--- config.mk ---
export PLATFORM = ihp-sg13g2
export DESIGN_NAME = seg_scan_reader
export DESIGN_NICKNAME = d
export VERILOG_FILES = /design/src/rtl/seg_scan_reader.sv
export SDC_FILE = /design/constraint.sdc
export NUM_CORES = 1
export LEC_CHECK = 0
export BUFFER_PORTS_ARGS = -buffer_cell sg13g2_buf_2
export CAP_MARGIN = 25
export CORE_MARGIN = 24
export CORE_UTILIZATION = 45
export CTS_BUF_LIST = sg13g2_buf_4
export DETAILED_ROUTE_END_ITERATION = 8
export PLACE_DENSITY_LB_ADDON = 0.2
export SETUP_SLACK_MARGIN = 0.15
export SYNTH_ARGS = -nofsm -noshare
export SYNTH_HDL_FRONTEND = slang
export SYNTH_SLANG_ARGS = --single-unit
--- constraint.sdc ---
create_clock -name clk1k -period 7.6 [get_ports clk1k]
set_input_delay 0.38 -clock clk1k [delete_from_list [all_inputs] [get_ports clk1k]]
set_output_delay 0.38 -clock clk1k [all_outputs]
set_load 0.02 [all_outputs]
--- src/rtl/seg_scan_reader.sv ---
// -----------------------------------------------------------------------------
// seg_scan_reader
//
// Purpose: listens to a multiplexed six-digit 7-segment scan bus. Each active
// digit's segment pattern is decoded back to a hex nibble, and the 24-bit
// display word is reassembled from it. The word is published only after
// STABLE_FRAMES identical consecutive complete frames. Illegal selects or
// patterns pulse err and bump a saturating error counter.
//
// Ports:
//   clk1k      in   1  scan clock (same clock as the display driver)
//   clr        in   1  asynchronous active-high reset
//   seg_disp   in   8  segment bus, active-low, [7]=dp, [6:0]=g..a
//   seg_sel    in   6  digit select, active-low one-hot, bit i = digit i
//   seg_out    out 24  last stable word, digit i at [4i+3:4i]
//   dp_out     out  6  last stable dp per digit, active-high
//   blank_out  out  6  last stable blank flag per digit
//   stable     out  1  level: current identical-frame run >= STABLE_FRAMES
//   upd        out  1  one-cycle pulse when the published outputs are written
//   err        out  1  one-cycle pulse on an illegal select or pattern
//   err_cnt    out  8  saturating count of err pulses
//
// Handshake: none. The bus is sampled on every clock edge and the source
// never stalls; there is no valid/ready pair on either side.
// -----------------------------------------------------------------------------
module seg_scan_reader #(
    parameter int STABLE_FRAMES = 2
) (
    input  logic        clk1k,
    input  logic        clr,
    input  logic [7:0]  seg_disp,
    input  logic [5:0]  seg_sel,
    output logic [23:0] seg_out,
    output logic [5:0]  dp_out,
    output logic [5:0]  blank_out,
    output logic        stable,
    output logic        upd,
    output logic        err,
    output logic [7:0]  err_cnt
);

    localparam logic [3:0] STABLE_N = 4'(STABLE_FRAMES);
    localparam logic [3:0] RUN_MAX  = 4'd15;

    // Input register. Holds the bus already inverted to active-high, so the
    // cleared value is the idle bus (no digit selected, all segments off).
    logic [7:0]       disp_q;
    logic [5:0]       sel_q;

    // Frame being assembled.
    logic [5:0][3:0]  shadow_nib;
    logic [5:0]       shadow_dp;
    logic [5:0]       shadow_blank;
    logic [5:0]       mask;

    // Previous complete frame and length of the identical-frame run.
    logic [35:0]      last_frame;
    logic [3:0]       run;

    // Decode results for the registered sample.
    logic [2:0]       sel_ones;
    logic [2:0]       sel_idx;
    logic             seg_ok;
    logic             seg_blank;
    logic [3:0]       seg_nib;
    logic             capture;
    logic             bad;
    logic             frame_done;
    logic             frame_same;
    logic [35:0]      shadow_vec;
    logic [3:0]       run_next;
    logic [5:0]       mask_next;

    always_ff @(posedge clk1k or posedge clr) begin
        if (clr) begin
            disp_q <= '0;
            sel_q  <= '0;
        end else begin
            disp_q <= ~seg_disp;
            sel_q  <= ~seg_sel;
        end
    end

    // Count active selects and remember the index of the (last) active one.
    always_comb begin
        sel_ones = '0;
        sel_idx  = '0;
        for (int i = 0; i < 6; i++) begin
            if (sel_q[i]) begin
                sel_ones = sel_ones + 3'd1;
                sel_idx  = 3'(i);
            end
        end
    end

    always_comb begin
        seg_ok    = 1'b1;
        seg_blank = 1'b0;
        seg_nib   = 4'h0;
        case (disp_q[6:0])
            7'h3F:   seg_nib = 4'h0;
            7'h06:   seg_nib = 4'h1;
            7'h5B:   seg_nib = 4'h2;
            7'h4F:   seg_nib = 4'h3;
            7'h66:   seg_nib = 4'h4;
            7'h6D:   seg_nib = 4'h5;
            7'h7D:   seg_nib = 4'h6;
            7'h07:   seg_nib = 4'h7;
            7'h7F:   seg_nib = 4'h8;
            7'h6F:   seg_nib = 4'h9;
            7'h77:   seg_nib = 4'hA;
            7'h7C:   seg_nib = 4'hB;
            7'h39:   seg_nib = 4'hC;
            7'h5E:   seg_nib = 4'hD;
            7'h79:   seg_nib = 4'hE;
            7'h71:   seg_nib = 4'hF;
            7'h00:   seg_blank = 1'b1;
            default: seg_ok = 1'b0;
        endcase
    end

    always_comb begin
        capture    = (sel_ones == 3'd1) && seg_ok;
        bad        = (sel_ones > 3'd1) || ((sel_ones == 3'd1) && !seg_ok);
        frame_done = &mask;
        shadow_vec = {shadow_blank, shadow_dp, shadow_nib};
        frame_same = (shadow_vec == last_frame);
        if (!frame_same) begin
            run_next = 4'd1;
        end else if (run == RUN_MAX) begin
            run_next = RUN_MAX;
        end else begin
            run_next = run + 4'd1;
        end
        // A completed frame's mask clears first; a digit captured on the
        // same edge then starts the next frame.
        mask_next = frame_done ? 6'b0 : mask;
        if (capture) begin
            mask_next[sel_idx] = 1'b1;
        end
        if (bad) begin
            mask_next = '0;
        end
    end

    always_ff @(posedge clk1k or posedge clr) begin
        if (clr) begin
            shadow_nib   <= '0;
            shadow_dp    <= '0;
            shadow_blank <= '0;
            mask         <= '0;
            last_frame   <= '0;
            run          <= '0;
            seg_out      <= '0;
            dp_out       <= '0;
            blank_out    <= '0;
            stable       <= 1'b0;
            upd          <= 1'b0;
            err          <= 1'b0;
            err_cnt      <= '0;
        end else begin
            upd  <= 1'b0;
            err  <= bad;
            mask <= mask_next;

            if (capture) begin
                shadow_nib[sel_idx]   <= seg_nib;
                shadow_dp[sel_idx]    <= disp_q[7];
                shadow_blank[sel_idx] <= seg_blank;
            end

            if (bad) begin
                // An error outranks a frame evaluation on the same edge.
                run    <= '0;
                stable <= 1'b0;
                if (err_cnt != 8'hFF) begin
                    err_cnt <= err_cnt + 8'd1;
                end
            end else if (frame_done) begin
                last_frame <= shadow_vec;
                run        <= run_next;
                stable     <= (run_next >= STABLE_N);
                if (run_next == STABLE_N) begin
                    seg_out   <= shadow_nib;
                    dp_out    <= shadow_dp;
                    blank_out <= shadow_blank;
                    upd       <= 1'b1;
                end
            end
        end
    end

endmodule
# After elaboration in Yosys (flattened, before gate mapping)
# Cells that the tools add are included.
word_totals:
  reg_bits: 143
  in_bits: 16
  output_inout_bits: 47
  wordCells: 101
classes:
  addsub: 7
  n_lt_le_gt_ge: 4
  n_eq_ne: 21
  mux: 33
  n_bitwise: 4
  n_reduce_logical: 12
op_table:
  columns: ["op", "count"]
  rows:
  - ["$eq A7 B7 Y1 const B", 12]
  - ["$pmux W4 S15", 1]
  - ["$eq A36 B36 Y1", 1]
  - ["$mux W3", 9]
  - ["$bwmux W24", 1]
  - ["$mux W4", 5]
  - ["$mux W6", 3]
  - ["$reduce_or A17 Y1", 1]
  - ["$add A3 B1 Y3 const B", 5]
  - ["$eq A7 B3 Y1 const B", 2]
  - ["$eq A7 B6 Y1 const B", 2]
  - ["$bwmux W6", 2]
  - ["$demux W4 S3", 1]
  - ["$mux W1", 10]
  - ["$add A8 B1 Y8 const B", 1]
  - ["$ne A8 B8 Y1 const B", 1]
  - ["$not A8 Y8", 1]
  - ["$reduce_and A8 Y1", 1]
  - ["$logic_not A7 Y1", 1]
  - ["$reduce_and A7 Y1", 1]
  - ["$not A6 Y6", 1]
  - ["$or A6 B6 Y6", 1]
  - ["$reduce_and A6 Y1", 1]
  - ["$add A4 B1 Y4 const B", 1]
  - ["14 further kinds", 16]

# Depth between registers and ports, before layout
# Gate-level depths: netlist of the first run.
depth:
  ltp_word: 16
  depth_mapped: 12
  depth_no_buf: 7

# Worst setup path after synthesis of the first run
# OpenSTA, ideal clock, no wires.
synth_path:
  kind: "register to register"
  startpoint: "register disp_q[0]"
  endpoint: "register dp_out[4]"
  setup_time_ps: 122
  arrival_time_ps: 1372
  t_required_ps: 7478
  path_slack_ps: 6106
  path_stages_with_launch: 12
  n_path_buf: 5
  synth_period_minus_slack_ps: 1494
  cell_sequence: "dfrbpq_1 buf_2 buf_2 mux2_1 a21oi_1 nand3b_1 o21ai_1 buf_4 or2_1 buf_8 buf_16 mux2_1"
synth_between:
  elab_chain_cells: 8
  elab_cells_between_ends: 24
  classes_between: "eq/ne: 16; mux: 1; bitwise: 1; reduce/logical: 6"
synth_rtl:
  columns: ["element", "line", "text"]
  rows:
  - ["start: declaration", "47", "logic [7:0] disp_q;"]
  - ["start signal: assignment", "79", "disp_q <= ~seg_disp;"]
  - ["$eq A7 B7 Y1, or another cell as far along", "100", "case (disp_q[6:0])"]
  - ["$reduce_or A17 Y1 (no line) (*)", null, null]
  - ["$mux W1 (*)", "100", null]
  - ["$logic_not A1 Y1 (*)", "124", "bad = (sel_ones > 3'd1) || ((sel_ones == 3'd1) && !seg_ok);"]
  - ["$logic_and A1 B1 Y1 (*)", "124", null]
  - ["$logic_or A1 B1 Y1 (*)", "124", null]
  - ["$not A1 Y1 (no line) (*)", null, null]
  - ["$reduce_and A8 Y1 (no line) (*)", null, null]
  - ["end signal: assignment", "185", "dp_out <= shadow_dp;"]
  - ["end: declaration", "34", "output logic [5:0] dp_out,"]
# Every way passes the cells marked *; elsewhere a longest branch is shown, timed or not.
# A chain may end at the register's enable or synchronous reset.

# Worst setup path in the final report of the first run
layout_path:
  startpoint: "register disp_q[0]"
  endpoint: "register seg_out[8]"
layout_between:
  elab_chain_cells: 8
  elab_cells_between_ends: 24
  classes_between: "eq/ne: 16; mux: 1; bitwise: 1; reduce/logical: 6"
layout_rtl:
  columns: ["element", "line", "text"]
  rows:
  - ["$eq A7 B7 Y1, or another cell as far along", "100", null]
  - ["$reduce_or A17 Y1 (no line) (*)", null, null]
  - ["$mux W1 (*)", "100", null]
  - ["$logic_not A1 Y1 (*)", "124", null]
  - ["$logic_and A1 B1 Y1 (*)", "124", null]
  - ["$logic_or A1 B1 Y1 (*)", "124", null]
  - ["$not A1 Y1 (no line) (*)", null, null]
  - ["$reduce_and A8 Y1 (no line) (*)", null, null]
  - ["end signal: assignment", "184", "seg_out <= shadow_nib;"]
  - ["end: declaration", "33", "output logic [23:0] seg_out,"]
# Marked as above.

==> impl_results.md, run 1 <==
- Status: finished, violations left
- Failing checks: max-fanout violations
- Initial antenna violation count: 0
- CP arrival: 2.69 ns
- Syn nets: 520
- Final Util: between 50% and 60%
- Worst slew pin tran: 0.552 ns
- DPL Wire Length: 13.9 mm
- Final Max Slew Viols: 0
- CP peak stage delay: roughly 0.27 ns
- Hold_sp: seg_disp[2]
- Drt pass-1 iters: 4
- Delay-heaviest family, CP: buffers and inverters
- Crit path max fanout: 8
- WHS: between 0.09 and 0.1 ns
- Final ANT Viol Nets: 0
- CP max-delay cell: dfrbpq_1
- R2R depth: 11
- Core area: 25,600 µm²
- Inserted Diodes: 0
- Pwr Total: 1.61 mW
- Critical path class: reg -> reg
- R2r endpoint: seg_out[8]
- N_taps: 0
- Pre-CTS WS: 5.19 ns
- Top post-synthesis cells by area: dfrbpq_1 (60%), mux2_1 (17%), xor2_1 (3.7%)
- Peak VDD IR: 1.69 mV
- Clk Latency, worst-skew pair: between 0.3 and 0.4 ns
- CTS Sinks: 143
- Metal4 wire len: 513 µm
- Total CTS buffers: 49
- Data required, critical path: just under 8 ns
- Startpoint types: register
- Worst Skew: 0.0140 ns
- Final number of hold-violating endpoints: 0
- Max clock buf depth: 3
- Metal2 WL: about 9.5 mm
- Hold Path Sink: disp_q[2]
- Most frequent cells in the layout: dfrbpq_1 (143), mux2_1 (112), buf_2 (62)
- Metal3 wire length: 9.05 mm
- FMAX: 0.413 GHz
- Slew headroom: 78.0%
- Layout area overhead: 10.1%
- Top-area cell type share of the netlist area: 59.8%
- Mean Syn Cell Area: ~23 µm²
- Starting DRT DRC Count: 213
- Hold Path Class: in -> reg
- Drt total wl: 19.0 mm
- IO Pins: 63
- R2r setup slk: between 5 and 6 ns
- Routability Congestion: 0.517
- Final Cycle Share: between 30% and 40%
- Die Height: roughly 210 µm
- Chip width: approximately 210 µm
- Max-cap violations: 0
- Synth unique cells: 34
- Yosys reg bits: 143
- Pwr Density: approximately 120 nW/µm²
- Largest net degree at the start of global routing: 17
- CP Cell Sequence: buf_1 > nor2b_1 > a22oi_1 > a21oi_1 > or3_1 > o21ai_1 > or2_1 > buf_1 > buf_1 > buf_1 > mux2_1
- Layout Nets: 642
- Setup Fix Bufs, Post-CTS: 0
- Final worst slack: 5.18 ns
- Crit end category: register
- H-tree depth: 5
- Grt ovf: 0
- DR DRC count: 0
- Total Routing Usage GR: 5.94%
- Vias: just over 4,000
- Reg2reg start: disp_q[0]
- RSZ-0062 raised after global routing: no
- Site Rows: 42
- Synth area leader: dfrbpq_1
- Clk slew on worst S/H paths: 0.04 ns
- Die area: ~44,000 µm²
- Routed length per instance: 29.8 µm
- # setup viols final: 0
- CP bufs+invs: 4
- Seq/Total Area, Yosys: 59.8%
- Final Critical Period: between 2 and 2.5 ns
- Synth Warn #: 1
- Pins over their fanout limit: 1
- Hold_buf cts: 0
- CTS tree: built
- Most common cell after layout, fill and taps aside: dfrbpq_1
- Clk root buf: buf_4
- Setup_tns: 0 ns
- First-pass GRT wire length: 29.9 mm
- Initial Util: 45.8%
- Number of global-route vias before repair: approximately 4,400
- Cells after Synth: 504
- Max Used Layer: Metal4
- DR vias/cell: 6.32
- Port bufs: 62
- Mapped Area: 11,700 µm²
- Critical Path Most Common Cell: buf_1
- PostCTS Resize Cnt: 0
- Leakage: between 800 and 900 nW
- Hold depth: 2
- Layout cell share with drive strength beyond 1: a little under a fifth
[cell type report]
cell class	instances	area, µm²
clock inverters	15	81.6
flip-flops and latches	143	7010
fillers	1429	12700
clock buffers	49	711
multi-input cells	303	4110
repair buffers	101	846
inverters	28	152
[cells by family (layout without fill, tap and decap cells)]
kind of cell	count (synthesis)	in the layout	share of synthesized area, %
flip-flops	143	143	59.8
multiplexers	112	112	17.3
AND/OR/NAND/NOR	103	103	8.64
buffers and inverters	58	193	5.20
AO/OA/AOI/OAI	44	44	3.63
XOR/XNOR	44	44	5.45
[where the power goes]
part	internal, mW	switching [mW]
Sequential	1.05	0.0201
Clock	0.241	0.196
Combinational	0.0419	0.0564
Total	1.34	0.273
[worst reg2reg max path, stage by stage, from the launching register on]
cell	delay (ns)
dfrbpq_1	0.27
buf_1	0.19
nor2b_1	0.06
a22oi_1	0.10
a21oi_1	0.13
or3_1	0.17
o21ai_1	0.25
or2_1	0.20
buf_1	0.24
buf_1	0.25
buf_1	0.24
mux2_1	0.20
[how the worst max path moves through the flow]
stage                          from            to  depth (start not counted)
after floorplan                 clr  blank_out[0]                          1
after global placement    disp_q[0]  blank_out[5]                         11
after detailed placement  disp_q[0]    seg_out[3]                         11
after CTS                 disp_q[0]    seg_out[8]                         11
after global routing      disp_q[0]   seg_out[22]                         11
final                     disp_q[0]    seg_out[8]                         11
[per-stage QoR]
step / cell area, µm² / instances
after floorplan: 11700 / 504
after global placement: 12100 / 575
after detailed placement: 12100 / 575
after CTS: 12900 / 639
after global routing: 12900 / 639
final: 12900 / 639
[metal layers]
layer / GRT usage (%) / vias to the layer above
Metal3: 10.2 / 81
Metal4: 0.237 / 0
Metal1: - / 2124
Metal5: 0 / -
Metal2: 13.7 / 1832
[synthesized netlist by cell type, drive strengths merged]
cell / count
and4: 3
a21o: 3
nand2b: 8
nand3b: 2
nand4: 11
nand2: 15
nor2b: 5
nand3: 13
xnor2: 14
mux2: 112
nor2: 13
and3: 6
o21ai: 16
dfrbpq: 143
a221oi: 1
nor4: 10
buf: 30
or3: 1
and2: 8
a21oi: 18
a22oi: 6
or4: 1
or2: 2
nor3: 5
inv: 28
xor2: 30
[registers in the layout, summed over array words and instances, names as in the netlist, 4 cells and up]
signal and cells:
shadow_nib 24, sel_q 6, dp_out 6, err_cnt 8
shadow_blank 6, mask 6, seg_out 24, shadow_dp 6
blank_out 6, disp_q 8, run 4, last_frame 36
Power figures use the tool's default switching activity.
==> inputs of run 2 (changes only) <==
- clock period: 7.6 -> 2.5 ns (I/O delays scaled with it)
==> run 2 against run 1 <==
The run still ends with max-fanout violations unresolved. Clock skew decreased by 0.0052 ns. Core utilization increased by 1.1 points. Register-to-register slack got worse by 4.7 ns. Non-clock buffer count increased by 18. Via count increased by 1.3%. Critical path depth decreased by 2. Largest power group unchanged.
==> impl_results.md, run 2 (same netlist as run 1, synthesis figures left out) <==
- PostCTS Resize Cnt: 0
- Hold Path Class: in -> reg
- Vias: 4,088
- Worst Skew: between 0.008 and 0.009 ns
- Most common cell after layout, fill and taps aside: dfrbpq_1
- Initial antenna violation count: 0
- Final Max Slew Viols: 0
- Metal4 wire len: about 550 µm
- Core area: 25,600 µm²
- Final worst slack: about 0.45 ns
- Failing checks: max-fanout violations
- Data required, critical path: between 2 and 3 ns
- Most frequent cells in the layout: dfrbpq_1 (143), mux2_1 (112), buf_2 (64)
- Die area: 43,900 µm²
- R2r endpoint: seg_out[20]
- Status: finished, violations left
- Slew headroom: 79.9%
- Pwr Total: 4.91 mW
- Metal3 wire length: 8.89 mm
- R2r setup slk: 0.45 ns
- H-tree depth: 5
- Total Routing Usage GR: 5.90%
- DPL Wire Length: 13.7 mm
- Inserted Diodes: 0
- Max Used Layer: Metal4
- Layout cell share with drive strength beyond 1: 18.6%
- Final Cycle Share: 82.1%
- CTS tree: built
- Worst slew pin tran: 0.505 ns
- Max reg flops: 36
- Net switching power figure: 831 µW
- Critical path class: reg -> reg
- Leakage: 857 nW
- Die Height: 209 µm
- Clk root buf: buf_4
- Inst Count DP: 578
- Final Util: between 50 and 60%
- Final ANT Viol Nets: 0
- Max-cap violations: 0
- Crit path max fanout: 8
- Final number of hold-violating endpoints: 0
- Layout Nets: 660
- Routability Congestion: 0.512
- Power Internal: 4.07 mW
- Number of global-route vias before repair: 4,371
- Drt total wl: 19.4 mm
- Most flops, register: last_frame
- CP endpoint: seg_out[20]
- Starting DRT DRC Count: a little under 200
- RSZ-0062 raised after global routing: no
- CTS Sinks: around 140
- Port bufs: 62
- Final Critical Period: 2.05 ns
- Reg2reg start: shadow_nib[6]
- Largest net degree at the start of global routing: 17
- Crit path launch: shadow_nib[6]
- Layout area overhead: 12.5%
- Grt ovf: 0
- DR vias/cell: 6.22
- Total CTS buffers: a little under 50
- CP arrival: 2.32 ns
- FMAX: 0.487 GHz
- Chip width: 209 µm
- Setup_tns: 0 ns
- Initial Util: 45.8%
- Top flop regs: last_frame x36, seg_out x24, shadow_nib x24
- # setup viols final: 0
- Routed length per instance: 29.5 µm
- Peak VDD IR: 3.01 mV
- Startpoint types: register
- Site Rows: 42
- Sw Share: 16.9%
- Pins over their fanout limit: 1
- Drt pass-1 iters: 4
- Final Instance Count excl. Fillers: roughly 660
- Pwr Density: 372 nW/µm²
- Clk slew on worst S/H paths: 0.04 ns
- Pre-CTS WS: 0.430 ns
- Clk Latency, worst-skew pair: ~0.38 ns
- R2R depth: 9
- Crit end category: register
- Clock power share: 27.0%
- Max clock buf depth: 3
- First-pass GRT wire length: 30.0 mm
- N_taps: 0
- DR DRC count: 0
- Sequential Power Share: 66.5%
- Comb power frac: 6.5%
- Metal2 WL: 9.97 mm
- IO Pins: 63
run 2: cell types whose count changed in the layout (fill, tap and decap cells not counted), sizes merged:
cell,before,now
dlygate4sd3,0,15
buf,150,153
run 2: cell type report:
| cell class | instances | area [µm²] |
|---|---|---|
| fill | 1386 | 12400 |
| multi-input combinational | 303 | 4110 |
| timing repair buffer | 119 | 1130 |
| inverter | 28 | 154 |
| clock inverter | 15 | 81.6 |
| sequential | 143 | 7010 |
| clock buffer | 49 | 711 |
run 2: how the worst min path moves through the flow:
stage,from,cells past startpoint,slack (ns),to
3_3_place_gp,seg_sel[4],2,0.23,sel_q[4]
3_5_place_dp,seg_sel[0],2,0.23,sel_q[0]
2_1_floorplan,seg_disp[0],1,0.18,disp_q[0]
6_report,seg_sel[5],3,0.21,sel_q[5]
4_1_cts,seg_disp[3],3,0.17,disp_q[3]
5_1_grt,seg_disp[2],3,0.16,disp_q[2]
run 2: worst max-delay path, stage by stage, from the launching register on:
cell and delay (ns):
dfrbpq_1 0.23, xor2_1 0.13, nor4_1 0.22, nand4_1 0.21, nor4_2 0.29, nand4_1 0.17, or2_1 0.26, buf_4 0.15
buf_2 0.13, mux2_1 0.15
run 2: what timing repair did:
| item | in CTS | in global routing |
|---|---|---|
| hold buffers | 15 | 0 |
| endpoints found under the setup margin | 0 | 0 |
| endpoints found under the hold margin | 15 | 0 |
| setup buffers | 0 | 0 |
run 2: metrics by stage:
step                      instance area, µm²  hold WS, ns
after detailed placement               12200        0.233
after floorplan                        11700        0.176
after CTS                              13200        0.172
after global routing                   13200        0.160
final                                  13200        0.206
after global placement                 12200        0.233
run 2: layer usage:
layer / track usage, % / vias up
Metal2: 14.2 / 1864
Metal5: 0 / -
Metal3: 9.85 / 74
Metal1: - / 2150
Metal4: 0 / 0
run 2: power groups by stage:
| stage | sequential [mW] | clock (mW) | combinational (mW) |
|---|---|---|---|
| final | 3.26 | 1.33 | 0.317 |
| after detailed placement | 3.30 | 0 | 0.307 |
| after floorplan | 3.32 | 0 | 0.175 |
| after global routing | 3.27 | 1.46 | 0.351 |
| after CTS | 3.26 | 1.36 | 0.322 |
| after global placement | 3.29 | 0 | 0.298 |
==> inputs of run 3 (changes only) <==
- clock period: 2.5 -> 2.04 ns (I/O delays scaled with it)
==> run 3 against run 2 <==
The flow still finishes with violations (max-fanout violations). Hold slack worse by 0.028 ns. Total power is 23% higher. First-iteration DRC count is 13% lower. Clock power is 22% higher. Via count is 0.22% lower. Design area is 0.92% higher.
==> impl_results.md, run 3 (same netlist as run 1, synthesis figures left out) <==
- Status: finished, violations left
- Failing checks: max-fanout violations
- DR DRC count: 0
- Chip width: 209 µm
- Max reg flops: 36
- Clock power share: 27.0%
- Most common cell after layout, fill and taps aside: dfrbpq_1
- Site Rows: 42
- Pwr Density: 452 nW/µm²
- Total Routing Usage GR: 6.03%
- Number of global-route vias before repair: 4,490
- Clk slew on worst S/H paths: 0.04 ns
- Vias: just over 4,000
- Critical path class: reg -> reg
- Grt ovf: 0
- Crit end category: register
- CP Cell Sequence: xor2_1 > nor4_1 > nand3_1 > nor4_2 > nand4_1 > or2_1 > buf_8 > buf_2 > mux2_1
- Inserted Diodes: 0
- Die area: 43,900 µm²
- Final Util: 52.0%
- Final Critical Period: 1.77 ns
- Drt total wl: 19.4 mm
- Clk Latency, worst-skew pair: 0.39 ns
- WHS: 0.179 ns
- Core area: between 20,000 and 30,000 µm²
- Total CTS buffers: 49
- Peak VDD IR: around 5.4 mV
- Crit path max fanout: 8
- Final ANT Viol Nets: 0
- Finished Cell Area: between 10,000 and 15,000 µm²
- Hold depth: 3
- Final Max Slew Viols: 0
- RSZ-0062 raised after global routing: no
- Final number of hold-violating endpoints: 0
- # setup viols final: 0
- Initial antenna violation count: 0
- Slew headroom: 81.1%
- Crit path launch: shadow_blank[1]
- Leakage: approximately 850 nW
- Pwr Total: 6.01 mW
- Sequential Power Share: 66.5%
- Net switching power figure: 1.02 mW
- First-pass GRT wire length: 30.8 mm
- CP peak stage delay: 0.26 ns
- Setup_tns: 0 ns
- Most flops, register: last_frame
- Largest net degree at the start of global routing: 17
- CP bufs+invs: 2
- Max clock buf depth: 3
- Delay-heaviest family, CP: simple AND/OR/NAND/NOR gates
- Flip-flop and latch area: 7010 µm²
- Data required, critical path: 2.31 ns
- Sw Share: ~17%
- Layout area overhead: 13.6%
- DPL Wire Length: around 14 mm
- IO Pins: 63
- Layout cell share with drive strength beyond 1: around a fifth
- Power Internal: 5.00 mW
- DR vias/cell: 6.15
- Hold Path Class: in -> reg
- Final Cycle Share: 86.6%
- FILL cells: 1,380
- N_taps: 0
- R2R depth: 9
- CTS Sinks: 143
- Clk root buf: buf_4
- Drt pass-1 iters: 4
- Hold_sp: seg_sel[5]
- CP arrival: 2.03 ns
- Starting DRT DRC Count: 172
- Multi-input logic area: ~4100 µm²
- CP max-delay cell: nor4_1
- Worst Skew: 0.0122 ns
- Port bufs: 62
- Layout Nets: 666
- Pins over their fanout limit: 1
- Most frequent cells in the layout: dfrbpq_1 (143), mux2_1 (112), buf_2 (70)
- Setup Fix Bufs, Post-CTS: 0
- Worst slew pin tran: 0.475 ns
- Comb power frac: 6.5%
- Crit path depth: 9
- Die Height: between 200 and 250 µm
- Cell area after placement: between 10,000 and 15,000 µm²
- Initial Util: 45.8%
- Max-cap violations: 0
- FMAX: 0.566 GHz
- CTS tree: built
- Routed length per instance: 29.2 µm
- H-tree depth: 5
- Startpoint types: register
- Top flop regs: last_frame x36, seg_out x24, shadow_nib x24
- Routability Congestion: 0.500
- Reg2reg start: shadow_blank[1]
-- run 3: cell count changes in the layout (fill, tap and decap cells not counted), sizes merged --
cell	previous run	this run
buf	153	159
-- run 3: per-stage QoR --
step                setup WS [ns]  cells
finish                      0.274    663
global route                0.154    663
CTS                         0.212    663
detailed placement          0.220    584
global placement            0.249    584
floorplan                   0.484    504
-- run 3: path summary, 6_finish.rpt --
check,slack [ns],end
worst max-delay path,0.27,blank_out[2]
worst min-delay path,0.18,sel_q[5]
worst max register to register,0.27,blank_out[2]
worst min register to register,0.31,err_cnt[2]
max in group asynchronous,0.96,seg_out[7]
min in group asynchronous,0.37,run[3]
-- run 3: final cells by class --
cell class                 count  area share, %
clock inverter                15          0.613
sequential                   143           52.6
inverter                      28           1.16
multi-input combinational    303           30.9
timing repair buffer         125           9.39
clock buffer                  49           5.34
-- run 3: what timing repair did --
| item | in CTS | in global routing |
|---|---|---|
| endpoints found under the setup margin | 0 | 40 |
| hold buffers | 15 | 0 |
| resized for setup | 0 | 4 |
| hold endpoints to repair | 18 | 0 |
-- run 3: worst register-to-register path, stage delays in order, from the launching register on --
cell      delay, ns
dfrbpq_1       0.22
xor2_1         0.13
nor4_1         0.26
nand3_1        0.16
nor4_2         0.19
nand4_1        0.14
or2_1          0.18
buf_8          0.12
buf_2          0.10
mux2_1         0.14
-- run 3: power by group through the flow --
stage                     registers, mW  logic [mW]  clock network, mW
final                              4.00       0.391               1.62
after global routing               4.01       0.435               1.79
after CTS                          4.00       0.396               1.65
after detailed placement           4.05       0.376                  0
after global placement             4.04       0.370                  0
after floorplan                    4.07       0.214                  0
-- run 3: metal layers --
metal	up-vias	track usage, %	wire length [µm]
Metal5	-	0	0
Metal4	0	0.00987	592
Metal3	73	10.2	8880
Metal2	1834	14.3	9900
Metal1	2172	-	-
